**config.mk**
```make
export PLATFORM = asap7
export DESIGN_NAME = codificador_botoes
export DESIGN_NICKNAME = d
export VERILOG_FILES = /design/src/rtl/codificador_botoes.sv
export SDC_FILE = /design/constraint.sdc
export NUM_CORES = 1
export LEC_CHECK = 0
export BUFFER_PORTS_ARGS = -buffer_cell BUFx2_ASAP7_75t_R
export CORE_MARGIN = 1
export CORE_UTILIZATION = 35
export CORNER = BC
export CTS_CLUSTER_SIZE = 16
export DETAILED_ROUTE_END_ITERATION = 10
export MAX_ROUTING_LAYER = M5
export SLEW_MARGIN = 20
export SYNTH_ARGS = -nofsm -noshare
export SYNTH_HDL_FRONTEND = slang
export SYNTH_SLANG_ARGS = --single-unit
export TNS_END_PERCENT = 10
```
**constraint.sdc**
```tcl
# times in ps, capacitances in fF
create_clock -name clock -period 350 [get_ports clock]
set_input_delay 70 -clock clock [delete_from_list [all_inputs] [get_ports clock]]
set_output_delay 70 -clock clock [all_outputs]
set_load 1 [all_outputs]
```
**src/rtl/codificador_botoes.sv**
```systemverilog
// Keyboard front-end: synchronizes and debounces 12 note keys plus right/left/enter
// buttons, then encodes the held note key into a 4-bit code (0 = none, i+1 = key i).
// Latency: a stable input change shows on the outputs DEBOUNCE_CYCLES+4 edges later.
// No flow control: inputs are sampled every cycle and outputs are registered levels.
//
// Ports:
//   clock, reset            rising-edge clock, asynchronous active-high reset
//   botoes[11:0]            raw note keys, active-high
//   right_arrow, left_arrow, enter   raw buttons, active-high
//   botoes_encoded[3:0]     locked note code, 0 when no note is locked
//   *_pressed               debounced button levels
//   multiplas               more than one debounced note key is high
module codificador_botoes #(
  parameter int CLOCK_FREQ      = 50_000_000,
  parameter int DEBOUNCE_CYCLES = CLOCK_FREQ / 100
) (
  input  logic        clock,
  input  logic        reset,
  input  logic [11:0] botoes,
  input  logic        right_arrow,
  input  logic        left_arrow,
  input  logic        enter,
  output logic [3:0]  botoes_encoded,
  output logic        right_arrow_pressed,
  output logic        left_arrow_pressed,
  output logic        enter_pressed,
  output logic        multiplas
);

  localparam int CW = (DEBOUNCE_CYCLES > 1) ? $clog2(DEBOUNCE_CYCLES) : 1;
  localparam logic [CW-1:0] CNT_MAX = CW'(DEBOUNCE_CYCLES - 1);

  typedef enum logic {OCIOSO, TECLA} estado_t;

  logic [14:0] raw;
  assign raw = {enter, left_arrow, right_arrow, botoes};

  logic [14:0]   s1_q, s1_d, s2_q, s2_d;
  logic [14:0]   cand_q, cand_d, deb_q, deb_d;
  logic [CW-1:0] cnt_q, cnt_d;
  estado_t       state_q, state_d;
  logic [3:0]    idx_q, idx_d, enc_q, enc_d;
  logic          mult_q, mult_d;
  logic [2:0]    btn_q, btn_d;

  logic [11:0]   notas;
  logic [3:0]    ones;
  logic          low_vld;
  logic [3:0]    low_idx;

  always_comb begin
    // Synchronizer
    s1_d = raw;
    s2_d = s1_q;

    // Shared debounce window: any bit change restarts it for every bit,
    // and the counter parks at CNT_MAX so it can never wrap.
    cand_d = cand_q;
    cnt_d  = cnt_q;
    deb_d  = deb_q;
    if (s2_q != cand_q) begin
      cand_d = s2_q;
      cnt_d  = '0;
    end else if (cnt_q == CNT_MAX) begin
      deb_d = cand_q;
    end else begin
      cnt_d = cnt_q + CW'(1);
    end

    notas = deb_q[11:0];
    btn_d = deb_q[14:12];

    ones = '0;
    for (int i = 0; i < 12; i++) begin
      ones = ones + {3'b000, notas[i]};
    end
    mult_d = (ones > 4'd1);

    // Descending scan so the lowest set index is the one left standing.
    low_vld = 1'b0;
    low_idx = '0;
    for (int i = 11; i >= 0; i--) begin
      if (notas[i]) begin
        low_vld = 1'b1;
        low_idx = 4'(i);
      end
    end

    state_d = state_q;
    idx_d   = idx_q;
    enc_d   = enc_q;
    case (state_q)
      OCIOSO: begin
        if (low_vld) begin
          state_d = TECLA;
          idx_d   = low_idx;
          enc_d   = low_idx + 4'd1;
        end else begin
          enc_d = 4'd0;
        end
      end
      TECLA: begin
        // Other keys are ignored while the locked one is held; on release we
        // always pass through OCIOSO, giving at least one cycle of code 0.
        if (!notas[idx_q]) begin
          state_d = OCIOSO;
          enc_d   = 4'd0;
        end
      end
      default: begin
        state_d = OCIOSO;
        enc_d   = 4'd0;
      end
    endcase
  end

  always_ff @(posedge clock or posedge reset) begin
    if (reset) begin
      s1_q    <= '0;
      s2_q    <= '0;
      cand_q  <= '0;
      cnt_q   <= '0;
      deb_q   <= '0;
      state_q <= OCIOSO;
      idx_q   <= '0;
      enc_q   <= '0;
      mult_q  <= 1'b0;
      btn_q   <= '0;
    end else begin
      s1_q    <= s1_d;
      s2_q    <= s2_d;
      cand_q  <= cand_d;
      cnt_q   <= cnt_d;
      deb_q   <= deb_d;
      state_q <= state_d;
      idx_q   <= idx_d;
      enc_q   <= enc_d;
      mult_q  <= mult_d;
      btn_q   <= btn_d;
    end
  end

  assign botoes_encoded      = enc_q;
  assign multiplas           = mult_q;
  assign right_arrow_pressed = btn_q[0];
  assign left_arrow_pressed  = btn_q[1];
  assign enter_pressed       = btn_q[2];

endmodule

```
* Yosys cells after proc, flatten, opt, wreduce, memory -nomap -nowiden
Cells that the tools add are included.
** Operators by class
- Add/sub/neg operators :: 13
- Magnitude comparators :: 2
- Eq/ne operators :: 4
- Mux-type cells :: 34
- Bitwise operators :: 2
- Reduce and logical (&&, ||, !) cells :: 2
** Operator list (number)
- $mux W4 :: 14
- $mux W19 :: 2
- $add A4 B1 Y4 :: 8
- $add A19 B1 Y19 const B :: 1
- $eq A19 B19 Y1 const B :: 1
- $mux W1 :: 15
- $ne A15 B15 Y1 :: 1
- $pmux W4 S2 :: 1
- $lt A4 B5 Y1 const B :: 1
- $add A3 B1 Y4 :: 1
- $add A4 B1 Y4 const B :: 1
- $bmux W1 S4 :: 1
- $gt A4 B1 Y1 const B :: 1
- $ne A2 B2 Y1 const B :: 2
- $reduce_and A2 Y1 :: 2
- $add A2 B1 Y3 :: 1
- $add A1 B1 Y2 :: 1
- $not A1 Y1 :: 2
- $pmux W1 S2 :: 1
** Word-level totals
- Flip-flop bits (word level) :: 92
- Input port bits :: 17
- Output and inout bits :: 8
- Word-level logic and storage cells :: 67

* Logic depth before layout (Yosys ltp)
Gate-level depths: netlist of the first run.
- Word-level depth :: 15
- Mapped depth :: 8
- Depth with buffers taken out :: 8

* Worst setup path after synthesis of the first run
No wires, ideal clock.
- Path kind :: register to register
- From :: register deb_q[1]
- To :: register mult_q, in the netlist multiplas
- Library setup time :: 15.0 ps
- Arrival time :: 243.3 ps
- Required time :: 335.0 ps
- Setup slack :: 91.7 ps
- Cell stages (with the launch flop) :: 7
- Path buffers :: 0
- Clock period less this slack :: 258.3 ps
- Path through :: DFFASRHQNx1 > FAx1 > FAx1 > XNOR2x2 > AND4x1 > OA211x2 > OAI21x1
** Between the ends
- Word-level cells in the longest chain between the ends :: 12
** RTL lines
- start: declaration :: RTL line 39 : logic [14:0] cand_q, cand_d, deb_q, deb_d;
- start signal: assignment :: RTL line 123 : deb_q <= '0;
- start signal: assignment :: RTL line 134 : deb_q <= deb_d;
- $add A1 B1 Y2 :: RTL line 75 : ones = ones + {3'b000, notas[i]};
- $add A2 B1 Y3 :: RTL line 75
- $add A3 B1 Y4 :: RTL line 75
- $add A4 B1 Y4 (8 in series) :: RTL line 75
- $gt A4 B1 Y1 :: RTL line 77 : mult_d = (ones > 4'd1);
- net mult_d :: RTL line 43 : logic mult_q, mult_d;
- end signal: assignment :: RTL line 138 : mult_q <= mult_d;
- end: declaration :: RTL line 43
The timed path passes the listed nets, and every way through them passes these cells.
A chain may end at the register's enable or synchronous reset.

* Final worst setup path of the first run
- From :: register deb_q[3]
- To :: register mult_q, in the netlist multiplas
** Between the ends
- Word-level cells in the longest chain between the ends :: 10
** RTL lines (RTL line)
- $add A3 B1 Y4 :: 75
- $add A4 B1 Y4 (8 in series) :: 75
- $gt A4 B1 Y1 :: 77
- net mult_d :: 43
The timed path passes the listed nets, and every way through them passes these cells.

==> metrics.md, run 1 <==
| Metric | Value |
|---|---|
| Aggregate global routing overflow | `0` |
| Share of layout cells above drive strength 1 | `22.9%` |
| Warnings, synthesis | `1` |
| Cell variety after synth | `33` |
| Worst-Margin Slew | `145 ps` |
| Critical path cell sequence | `FAx1 -> FAx1 -> XNOR2x2 -> AND4x1 -> OA211x2 -> OAI21x1` |
| # resized after CTS | `0` |
| R2r setup slk | `77 ps` |
| # fillers | `824` |
| DRC | `0` |
| FF-to-FF Start | `deb_q[3]` |
| I/O Pins | `25` |
| RSZ-0062 raised after global routing | `false` |
| Critical path type | `reg -> reg` |
| Final hold vios | `0` |
| Synth Instances | `348` |
| Gr usage total | `6.50%` |
| Clock slew at reported path FFs | `21 ps` |
| Final Setup Violations | `0` |
| Worst-Skew Late Latency | `50 ps` |
| Routed WL | `832 um` |
| Clock Tree Buf Depth | `2` |
| Max-slew violation count | `0` |
| Final worst path period share | `78.0%` |
| Post-DR vias/cell | `5.69` |
| CTS buffer count | `9` |
| Clock skew | `4.40 ps` |
| Clock Root Buffer | `BUFx4` |
| Fin area | `68.1 sq um` |
| Status | `complete, no violations` |
| Die Width | `14.9 um` |
| Leakage | `29.5 nW` |
| FFs w/ async S/R, synth | `100%` |
| WP data arrival | `309 ps` |
| Top-area cell type share of the netlist area | `59.6%` |
| First-pass GRT wire length | `1460 um` |
| CP most frequent cell | `FAx1` |
| Fin crit period | `273 ps` |
| Site Rows | `47` |
| Fmax | `3660 MHz` |
| Top_reg_cell synth | `DFFASRHQNx1` |
| Syn Area/Cell | `0.168 sq um` |
| Class of the worst hold path | `in -> reg` |
| Area growth, synth to finish | `16.3%` |
| HP Start | `botoes[4]` |
| Maxcap violations | `0` |
| Hold worst-path end | `s1_q[4]` |
| Crit path capture type | `register` |
| Pin count of the biggest net entering global routing | `74` |
| CP delay by family, top | `adder cells` |
| Vias in the first global route | `3145` |
| Crit Path Max Fanout | `7` |
| Die ar. | `223 sq um` |
| Hold_buf cts | `0` |
| IO Port Bufs | `24` |
| Register area share after synthesis | `59.6%` |
| # nets final | `487` |
| Final TNS setup | `0 ps` |
| Setup crit start | `deb_q[3]` |
| Area after DPL | `66.6 sq um` |
| Mapped Area | `58.5 sq um` |
| DR pass1 iterations | `4` |
| Post-route ant nets | `0` |
| Vias | `3222` |
| Synth area leaders | `DFFASRHQNx1 (60%), XOR2x2 (5.2%), INVx1 (4.9%)` |
| Cell Pwr Density | `7730 nW/um^2` |
| Area leader, netlist | `DFFASRHQNx1` |
| Synth Register Bits | `92` |
| Max-slew headroom | `54.7%` |
| # diodes | `0` |
| Reg2reg end | `multiplas` |
| Detailed Place HPWL | `608 um` |
| WL/cell | `1.47 um` |
| RePlAce Congestion | `0.582` |
| WP data required | `386 ps` |
| Clk sinks | `92` |
| Clock tree from TritonCTS | `built` |
| Initial Util | `35.9%` |
| Buffers plus inverters on the worst setup path | `0` |
| Drt initial violations | `105` |
| CP max-delay cell | `FAx1` |
| Hold-critical path depth | `1` |
| Die height | `14.9 um` |
| CP Launch Type | `register` |
| CP max stage delay | `67 ps` |
| CORE AREA | `163 sq um` |
| H-tree depth | `3` |
| Post-CTS setup buffers | `0` |
| VDD IR max | `2.29 mV` |
| R2R cell count | `6` |
logic make-up (layout without fill, tap and decap cells):
group                    Yosys count  in the layout  synth area share [%]
XOR/XNOR                          21             21                  5.78
AND/OR/NAND/NOR                   95             95                  15.1
other                              1             92                0.0747
flip-flops                        92             92                  59.6
AO/OA/AOI/OAI                     61             61                  12.3
buffers and inverters             75            108                  6.05
adder cells (fa/ha/maj)            3              3                  1.05
cells in the final DEF, fill, tap and decap left out, types with 4 or more instances in the layout:
cell and count:
NOR2x1 6, OAI21x1 5, OR3x1 8, AO21x1 13, OA211x2 10, NAND2x1 16, BUFx2 26, AOI21x1 17
OR4x1 9, OA21x2 4, INVx1 65, BUFx4 9, TIEHIx1 92, AND4x1 4, DFFASRHQNx1 92, AND2x2 24
XOR2x2 19, OR2x2 5, AND3x1 15
worst register-to-register path: cells and delay by family (launching register included):
kind	cells	stage delay [ps]
adder cells (fa/ha/maj)	2	126
flip-flops	1	60
XOR/XNOR	1	32
AO/OA/AOI/OAI	2	29
AND/OR/NAND/NOR	1	13
cell type report:
| cell class | count | area [sq um] | area share, % |
|---|---|---|---|
| clock buffer | 11 | 1.06 | 1.56 |
| inverter | 66 | 2.90 | 4.26 |
| clock inverter | 5 | 0.437 | 0.642 |
| tap | 94 | 2.74 | 4.03 |
| tie | 92 | 4.02 | 5.91 |
| multi-input combinational | 180 | 20.1 | 29.5 |
| timing repair buffer | 26 | 1.98 | 2.91 |
| sequential | 92 | 34.9 | 51.2 |
per-stage QoR:
step	worst slack, ps	utilization, %	hold slack (ps)	total power (W)	cells
after global routing	64.0	41.7	11.9	0.000548	566
after floorplan	91.7	-	30.8	0.000313	439
after detailed placement	80.4	40.8	31.3	0.000320	550
after CTS	78.8	41.7	15.4	0.000534	566
final	77.1	41.7	16.3	0.000526	566
after global placement	85.2	40.8	30.9	0.000320	550
synth_stat cells, types with 6 or more instances:
cell type / number
AOI21x1: 17
AND3x1: 15
BUFx2: 9
NOR2x1: 6
OR4x1: 9
INVx1: 66
AO21x1: 13
OR3x1: 8
OA211x2: 10
AND2x2: 24
NAND2x1: 16
DFFASRHQNx1: 92
XOR2x2: 19
power breakdown:
part           switching (W)  internal, W   total, W
logic              0.0000219    0.0000136  0.0000356
registers         0.00000697     0.000269   0.000276
clock network       0.000136    0.0000783   0.000215
how the worst max path moves through the flow:
stage,to,slack [ps],cells after the start
detailed placement,multiplas,80,6
floorplan,multiplas,92,6
global placement,multiplas,85,6
global route,multiplas,64,6
finish,multiplas,77,6
CTS,multiplas,79,6
sequential cells by signal (all words and copies together) (netlist names):
signal / count
cnt_q: 19
botoes_encoded: 4
btn_q: 3
multiplas: 1
idx_q: 4
deb_q: 15
s1_q: 15
state_q: 1
cand_q: 15
s2_q: 15
metal layers:
metal	vias to the layer above	wire, um	global-route usage [%]
M1	1262	-	-
M2	1843	360	11.5
M3	96	408	9.60
M4	21	39	1.63
M5	0	23	1.84
M6	0	0	-
M7	-	0	-
Note: power is estimated with default switching activity, not from simulation.
==> inputs of run 2 (changes only) <==
--- a/config.mk
+++ b/config.mk
@@ -5,6 +5,7 @@
 export SDC_FILE = /design/constraint.sdc
 export NUM_CORES = 1
 export LEC_CHECK = 0
+export ABC_AREA = 1
 export BUFFER_PORTS_ARGS = -buffer_cell BUFx2_ASAP7_75t_R
 export CORE_MARGIN = 1
 export CORE_UTILIZATION = 35
==> constraint.sdc (replaced) <==
# times in ps, capacitances in fF
create_clock -name clock -period 260 [get_ports clock]
set_input_delay 52 -clock clock [delete_from_list [all_inputs] [get_ports clock]]
set_output_delay 52 -clock clock [all_outputs]
set_load 1 [all_outputs]
==> run 2 against run 1 <==
Non-clock buffer count grew 21. Die area up 10%. Setup slack got worse by 56 ps. Cell count is 19% higher. First-iteration DRC count shrank 30%. Total power is 39% higher. Count of clock-buffer cells in the layout is 1 lower. Cell area grew 13%. Global-route usage increased by 0.26 points. Utilization grew 0.19 points. Synthesized cell count is 24% higher. Largest power group unchanged.
==> metrics.md, run 2 <==
| Metric | Value |
|---|---|
| Clock slew at reported path FFs | `23 ps (was 21 ps)` |
| Synth Instances | `430 (was 348)` |
| Pre-CTS WS | `23.0 ps (was 80.4 ps)` |
| Largest register by flop count | `cnt_q (unchanged)` |
| Detailed Place HPWL | `728 um (was 608 um)` |
| Mapped Area | `65.5 sq um (was 58.5 sq um)` |
| DRC | `0 (unchanged)` |
| VDD IR max | `2.65 mV (was 2.29 mV)` |
| Fin crit period | `239 ps (was 273 ps)` |
| Final hold vios | `0 (unchanged)` |
| RePlAce Congestion | `0.614 (was 0.582)` |
| CTS buffer count | `9 (unchanged)` |
| Final worst path period share | `91.9% (was 78.0%)` |
| Site Rows | `50 (was 47)` |
| Clock network fraction of total power | `41.2% (was 40.8%)` |
| Utilization after layout | `41.9% (was 41.7%)` |
| WP data arrival | `278 ps (was 309 ps)` |
| Worst-Skew Late Latency | `50 ps (about the same)` |
| Synth Register Bits | `92 (unchanged)` |
| Worst-Margin Slew | `70.9 ps (was 145 ps)` |
| # resized after CTS | `0 (unchanged)` |
| Cell Pwr Density | `9490 nW/um^2 (was 7730 nW/um^2)` |
| Drt initial violations | `73 (was 105)` |
| Crit Path Max Fanout | `3 (was 7)` |
| I/O Pins | `25 (unchanged)` |
| Fmax | `4190 MHz (was 3660 MHz)` |
| Crit path capture type | `register (unchanged)` |
| Clock Root Buffer | `BUFx4 (unchanged)` |
| Clk sinks | `92 (unchanged)` |
| Gr usage total | `6.76% (was 6.50%)` |
| Post-route ant nets | `0 (unchanged)` |
| Routed WL | `951 um (was 832 um)` |
| Clock Tree Buf Depth | `2 (unchanged)` |
| Post-DR vias/cell | `5.51 (was 5.69)` |
| Int Power | `0.000492 W (was 0.000361 W)` |
| Top_reg_cell synth | `DFFASRHQNx1 (unchanged)` |
| Syn Area/Cell | `0.152 sq um (was 0.168 sq um)` |
| # nets final | `590 (was 487)` |
| H-tree depth | `3 (unchanged)` |
| DR pass1 iterations | `4 (unchanged)` |
| Register area | `34.9 sq um (unchanged)` |
| Post-CTS setup buffers | `0 (unchanged)` |
| Comb pwr share | `8.1% (was 6.8%)` |
| Initial Util | `35.7% (was 35.9%)` |
| Cell variety after synth | `30 (was 33)` |
| Die Width | `15.7 um (was 14.9 um)` |
| Power Total | `0.000731 W (was 0.000526 W)` |
| Share of layout cells above drive strength 1 | `20.3% (was 22.9%)` |
| Top cells by count, synth | `DFFASRHQNx1 (92), INVx1 (90), OAI21x1 (55), NOR2x1 (40), NAND2x1 (33) (was DFFASRHQNx1 (92), INVx1 (66), AND2x2 (24), XOR2x2 (19), AOI21x1 (17))` |
| # fillers | `880 (was 824)` |
| Die ar. | `246 sq um (was 223 sq um)` |
| Synth area leaders | `DFFASRHQNx1 (53%), OAI21x1 (9.8%), INVx1 (6.0%) (was DFFASRHQNx1 (60%), XOR2x2 (5.2%), INVx1 (4.9%))` |
| Clock tree from TritonCTS | `built (unchanged)` |
| Register area share after synthesis | `53.2% (was 59.6%)` |
| Aggregate global routing overflow | `0 (unchanged)` |
| Final Setup Violations | `0 (unchanged)` |
| Class of the worst hold path | `in -> async (was in -> reg)` |
| Vias | `3722 (was 3222)` |
| WHS | `8.15 ps (was 16.3 ps)` |
| WP data required | `299 ps (was 386 ps)` |
| CORE AREA | `184 sq um (was 163 sq um)` |
| Die height | `15.7 um (was 14.9 um)` |
| Sw Ratio | `32.8% (was 31.4%)` |
| Maxcap violations | `0 (unchanged)` |
| FFs w/ async S/R, synth | `100% (unchanged)` |
| Hold_buf cts | `15 (was 0)` |
| Clock skew | `4.00 ps (was 4.40 ps)` |
| Final TNS setup | `0 ps (unchanged)` |
| WL/cell | `1.41 um (was 1.47 um)` |
| IO Port Bufs | `24 (unchanged)` |
| Max-slew violation count | `0 (unchanged)` |
| Pin count of the biggest net entering global routing | `46 (was 74)` |
| Critical path type | `reg -> reg (unchanged)` |
| Leakage | `35.4 nW (was 29.5 nW)` |
| Largest register FFs | `19 (unchanged)` |
| RSZ-0062 raised after global routing | `false (unchanged)` |
| Vias in the first global route | `3699 (was 3145)` |
| Most frequent cell after synthesis | `DFFASRHQNx1 (unchanged)` |
| Sw power | `0.000240 W (was 0.000165 W)` |
| Warnings, synthesis | `1 (unchanged)` |
| First-pass GRT wire length | `1670 um (was 1460 um)` |
| Top-area cell type share of the netlist area | `53.2% (was 59.6%)` |
| Multi-input gate area | `25.7 sq um (was 20.1 sq um)` |
| Final setup margin | `21.1 ps (was 77.1 ps)` |
| CP Launch Type | `register (unchanged)` |
| Sequential power share | `50.7% (was 52.5%)` |
| Status | `complete, no violations (unchanged)` |
| Max-slew headroom | `77.8% (was 54.7%)` |
| # diodes | `0 (unchanged)` |
| Most frequent cells in the layout | `DFFASRHQNx1 (92), TIEHIx1 (92), INVx1 (89) (was DFFASRHQNx1 (92), TIEHIx1 (92), INVx1 (65))` |
| Area leader, netlist | `DFFASRHQNx1 (unchanged)` |
| Area growth, synth to finish | `17.6% (was 16.3%)` |
-- run 2: changes by cell type in the layout (fill, tap and decap cells not counted), sizes merged, moves of 10 or more --
cell,before,now
NOR2,6,43
INV,71,97
NAND2,16,38
OA211,10,0
OAI21,5,55
BUF,37,57
-- run 2: final timing paths --
kind,from,to,slack [ps],cells past startpoint
max in group asynchronous,reset,deb_q[11],192,3
min in group clock,left_arrow,s1_q[13],10,2
setup reg to reg,deb_q[7],multiplas,21,7
setup / recovery,deb_q[7],multiplas,21,7
hold reg to reg,s1_q[8],s2_q[8],30,1
hold / removal,reset,s2_q[12],8,2
-- run 2: kinds of logic (layout without fill, tap and decap cells) --
| logic type | count (synthesis) | in the layout | share of synthesized area [%] |
|---|---|---|---|
| buffers and inverters | 101 | 155 | 7.47 |
| flip-flops | 92 | 92 | 53.2 |
| other | 1 | 92 | 0.0667 |
| AO/OA/AOI/OAI | 84 | 84 | 14.6 |
| XOR/XNOR | 18 | 18 | 4.43 |
| adder cells (fa/ha/maj) | 4 | 4 | 1.13 |
| AND/OR/NAND/NOR | 130 | 130 | 19.0 |
-- run 2: critical path, cell delays in order (launching register included) --
cell and delay, ps:
DFFASRHQNx1 50, INVx1 23, FAx1 36, INVx1 13, FAx1 45, XOR2x2 32, OA21x2 15, OR5x1 13
-- run 2: power groups by stage --
| stage | sequential, W | combinational [W] | clock (W) |
|---|---|---|---|
| after floorplan | 0.000383 | 0.0000440 | 0 |
| after global placement | 0.000382 | 0.0000535 | 0 |
| after detailed placement | 0.000382 | 0.0000540 | 0 |
| after CTS | 0.000371 | 0.0000589 | 0.000306 |
| after global routing | 0.000372 | 0.0000631 | 0.000323 |
| final | 0.000371 | 0.0000589 | 0.000301 |
-- run 2: area by class of cell --
type	count	share of cell area, %
Inverter	92	5.30
Clock buffer	10	1.29
Clock inverter	6	1.00
Tie cell	92	5.22
Sequential cell	92	45.3
Timing Repair Buffer	47	4.75
Tap cell	100	3.79
Multi-Input combinational cell	236	33.4
-- run 2: metal layers --
metal / routed length, um / global-route usage, %
M4: 60 / 1.59
M6: 0 / -
M2: 369 / 11.6
M3: 501 / 10.6
M5: 21 / 1.58
M7: 0 / -
-- run 2: through the flow --
stage                     cell area (sq um)  instances
after CTS                              77.0        675
after global placement                 74.2        644
after floorplan                        69.5        521
final                                  77.0        675
after global routing                   77.0        675
after detailed placement               74.2        644
==> inputs of run 3 (changes only) <==
--- a/config.mk
+++ b/config.mk
@@ -7,12 +7,14 @@
 export LEC_CHECK = 0
 export ABC_AREA = 1
 export BUFFER_PORTS_ARGS = -buffer_cell BUFx2_ASAP7_75t_R
-export CORE_MARGIN = 1
+export CORE_MARGIN = 0.5
 export CORE_UTILIZATION = 35
 export CORNER = BC
 export CTS_CLUSTER_SIZE = 16
 export DETAILED_ROUTE_END_ITERATION = 10
 export MAX_ROUTING_LAYER = M5
+export PLACE_DENSITY = 0.61
+export REMOVE_ABC_BUFFERS = 1
 export SLEW_MARGIN = 20
 export SYNTH_ARGS = -nofsm -noshare
 export SYNTH_HDL_FRONTEND = slang
==> run 3 against run 2 <==
Register-to-register slack got worse by 8 ps. Die area down 12%. Largest cell class unchanged. Non-clock buffer count stayed put. Setup slack got worse by 7.6 ps. Total power increased by 4.6%. Count of clock-buffer cells in the layout did not move. Highest routed layer unchanged. Cell count is the same. Wire length decreased by 2.0%.
==> metrics.md, run 3 (synthesized netlist as in run 2, its figures left out) <==
| Metric | Value |
|---|---|
| Status | `complete, no violations (unchanged)` |
| DR WL M3 | `499 um (was 501 um)` |
| Detailed Place HPWL | `712 um (was 728 um)` |
| Max-slew headroom | `66.5% (was 77.8%)` |
| HP Start | `left_arrow` |
| Worst-Skew Late Latency | `50 ps (about the same)` |
| Initial Util | `35.7% (unchanged)` |
| M4 Wirelength | `38 um (was 60 um)` |
| # diodes | `0 (unchanged)` |
| R2R cell count | `5 (was 7)` |
| Drt initial violations | `61 (was 73)` |
| Sw power | `0.000249 W (was 0.000240 W)` |
| Clock tree from TritonCTS | `built (unchanged)` |
| Fin crit period | `247 ps (was 239 ps)` |
| Maxcap violations | `0 (unchanged)` |
| Hold_buf cts | `15 (unchanged)` |
| RSZ-0062 raised after global routing | `false (unchanged)` |
| RePlAce Congestion | `0.614 (about the same)` |
| Hold-critical path depth | `2` |
| Die Width | `14.7 um (was 15.7 um)` |
| CORE AREA | `184 sq um (unchanged)` |
| CP Launch Type | `register (unchanged)` |
| Final Setup Violations | `0 (unchanged)` |
| Clock Tree Buf Depth | `2 (unchanged)` |
| Wl on M2 | `371 um (was 369 um)` |
| WP data arrival | `282 ps (was 278 ps)` |
| Reg2reg end | `multiplas (unchanged)` |
| Vias | `3731 (was 3722)` |
| Multi-input gate area | `25.7 sq um (unchanged)` |
| I/O Pins | `25 (unchanged)` |
| Gr usage total | `7.67% (was 6.76%)` |
| Post-route ant nets | `0 (unchanged)` |
| Pin count of the biggest net entering global routing | `37 (was 46)` |
| Crit Path Max Fanout | `4 (was 3)` |
| Largest register by flop count | `cnt_q (unchanged)` |
| Site Rows | `50 (unchanged)` |
| CP most frequent cell | `FAx1` |
| First-pass GRT wire length | `1620 um (was 1670 um)` |
| WHS | `10.1 ps (was 8.15 ps)` |
| Crit path capture type | `register (unchanged)` |
| Cell Pwr Density | `9880 nW/um^2 (was 9490 nW/um^2)` |
| CTS buffer count | `9 (unchanged)` |
| Share of layout cells above drive strength 1 | `20.3% (unchanged)` |
| Vias in the first global route | `3705 (was 3699)` |
| Utilization after layout | `42.1% (was 41.9%)` |
| Clock network fraction of total power | `43.8% (was 41.2%)` |
| Register area | `34.9 sq um (unchanged)` |
| Final hold vios | `0 (unchanged)` |
| Comb pwr share | `7.7% (was 8.1%)` |
| FF-to-FF Start | `deb_q[3] (was deb_q[7])` |
| Max-slew violation count | `0 (unchanged)` |
| DRC | `0 (unchanged)` |
| Fmax | `4060 MHz (was 4190 MHz)` |
| Routed WL | `932 um (was 951 um)` |
| Post-DR vias/cell | `5.53 (was 5.51)` |
| H-tree depth | `3 (unchanged)` |
| Most frequent cells in the layout | `DFFASRHQNx1 (92), TIEHIx1 (92), INVx1 (89) (unchanged)` |
| Hold worst-path end | `s1_q[13]` |
| Final worst path period share | `94.8% (was 91.9%)` |
| Leakage | `35.6 nW (was 35.4 nW)` |
| CP max stage delay | `59 ps (was 50 ps)` |
| Sequential power share | `48.5% (was 50.7%)` |
| Class of the worst hold path | `in -> reg (was in -> async)` |
| Post-CTS setup buffers | `0 (unchanged)` |
| R2r setup slk | `13 ps (was 21 ps)` |
| # resized after CTS | `0 (unchanged)` |
| Clock skew | `4.26 ps (was 4.00 ps)` |
| Area growth, synth to finish | `18.1% (was 17.6%)` |
| VDD IR max | `3.01 mV (was 2.65 mV)` |
| Clock Root Buffer | `BUFx4 (unchanged)` |
| CP max-delay cell | `FAx1 (was DFFASRHQNx1)` |
| Int Power | `0.000516 W (was 0.000492 W)` |
| Sw Ratio | `32.6% (was 32.8%)` |
| Critical path type | `reg -> reg (unchanged)` |
| Die height | `14.7 um (was 15.7 um)` |
| # nets final | `590 (unchanged)` |
| Largest register FFs | `19 (unchanged)` |
| IO Port Bufs | `24 (unchanged)` |
| DR pass1 iterations | `4 (unchanged)` |
| Aggregate global routing overflow | `0 (unchanged)` |
| WL/cell | `1.38 um (was 1.41 um)` |
| Clk sinks | `92 (unchanged)` |
| WP data required | `295 ps (was 299 ps)` |
| Worst-Margin Slew | `107 ps (was 70.9 ps)` |
| Clock slew at reported path FFs | `23 ps (about the same)` |
| Final TNS setup | `0 ps (unchanged)` |
| Critical path cell sequence | `FAx1 -> FAx1 -> XOR2x2 -> OA21x2 -> OR5x1 (was INVx1 -> FAx1 -> INVx1 -> FAx1 -> XOR2x2 -> OA21x2 -> OR5x1)` |
| # fillers | `894 (was 880)` |
| Die ar. | `216 sq um (was 246 sq um)` |
run 3: area by class of cell:
cell class                 count  share of cell area, %
clock buffer                  10                   1.49
clock inverter                 6                   1.34
inverter                      92                   5.27
multi-input combinational    236                   33.2
sequential                    92                   45.1
tap                          100                   3.77
tie                           92                   5.20
timing repair buffer          47                   4.65
run 3: worst max-delay path by stage:
stage                  start         to  slack [ps]  cells past startpoint
global placement    deb_q[3]  multiplas          26                      5
finish              deb_q[3]  multiplas          13                      5
floorplan           deb_q[9]  multiplas          23                      7
detailed placement  deb_q[3]  multiplas          19                      5
global route        deb_q[3]  multiplas           7                      5
CTS                 deb_q[3]  multiplas          13                      5
run 3: stage by stage:
| stage | cell area, sq um | total power, W | setup WS [ps] | cells |
|---|---|---|---|---|
| 2_1_floorplan | 68.7 | 0.000427 | 23.0 | 512 |
| 6_report | 77.4 | 0.000765 | 13.5 | 675 |
| 3_5_place_dp | 74.1 | 0.000436 | 19.2 | 644 |
| 5_1_grt | 77.4 | 0.000792 | 6.60 | 675 |
| 3_3_place_gp | 74.1 | 0.000435 | 26.4 | 644 |
| 4_1_cts | 77.4 | 0.000771 | 13.3 | 675 |
run 3: worst max-delay path, delay by kind of cell (launching register included):
family / cells / cell delay [ps]
adders and majority gates: 2 / 115
DFF: 1 / 56
xor gates and xnor gates: 1 / 32
AOI/OAI and AO/OA: 1 / 15
and+or+nand+nor: 1 / 13
run 3: routing by layer:
metal,part of all wire [%],up-vias,track usage (%)
M1,-,1497,-
M2,40,2111,12.6
M3,54,99,12.6
M4,4.1,24,1.51
M5,2.4,0,1.99
M6,0,0,-
M7,0,-,-
run 3: power by group through the flow:
stage	logic (W)	clock network (W)	registers (W)
final	0.0000588	0.000335	0.000371
after floorplan	0.0000439	0	0.000383
after global routing	0.0000626	0.000358	0.000372
after global placement	0.0000533	0	0.000382
after detailed placement	0.0000539	0	0.000382
after CTS	0.0000587	0.000342	0.000371
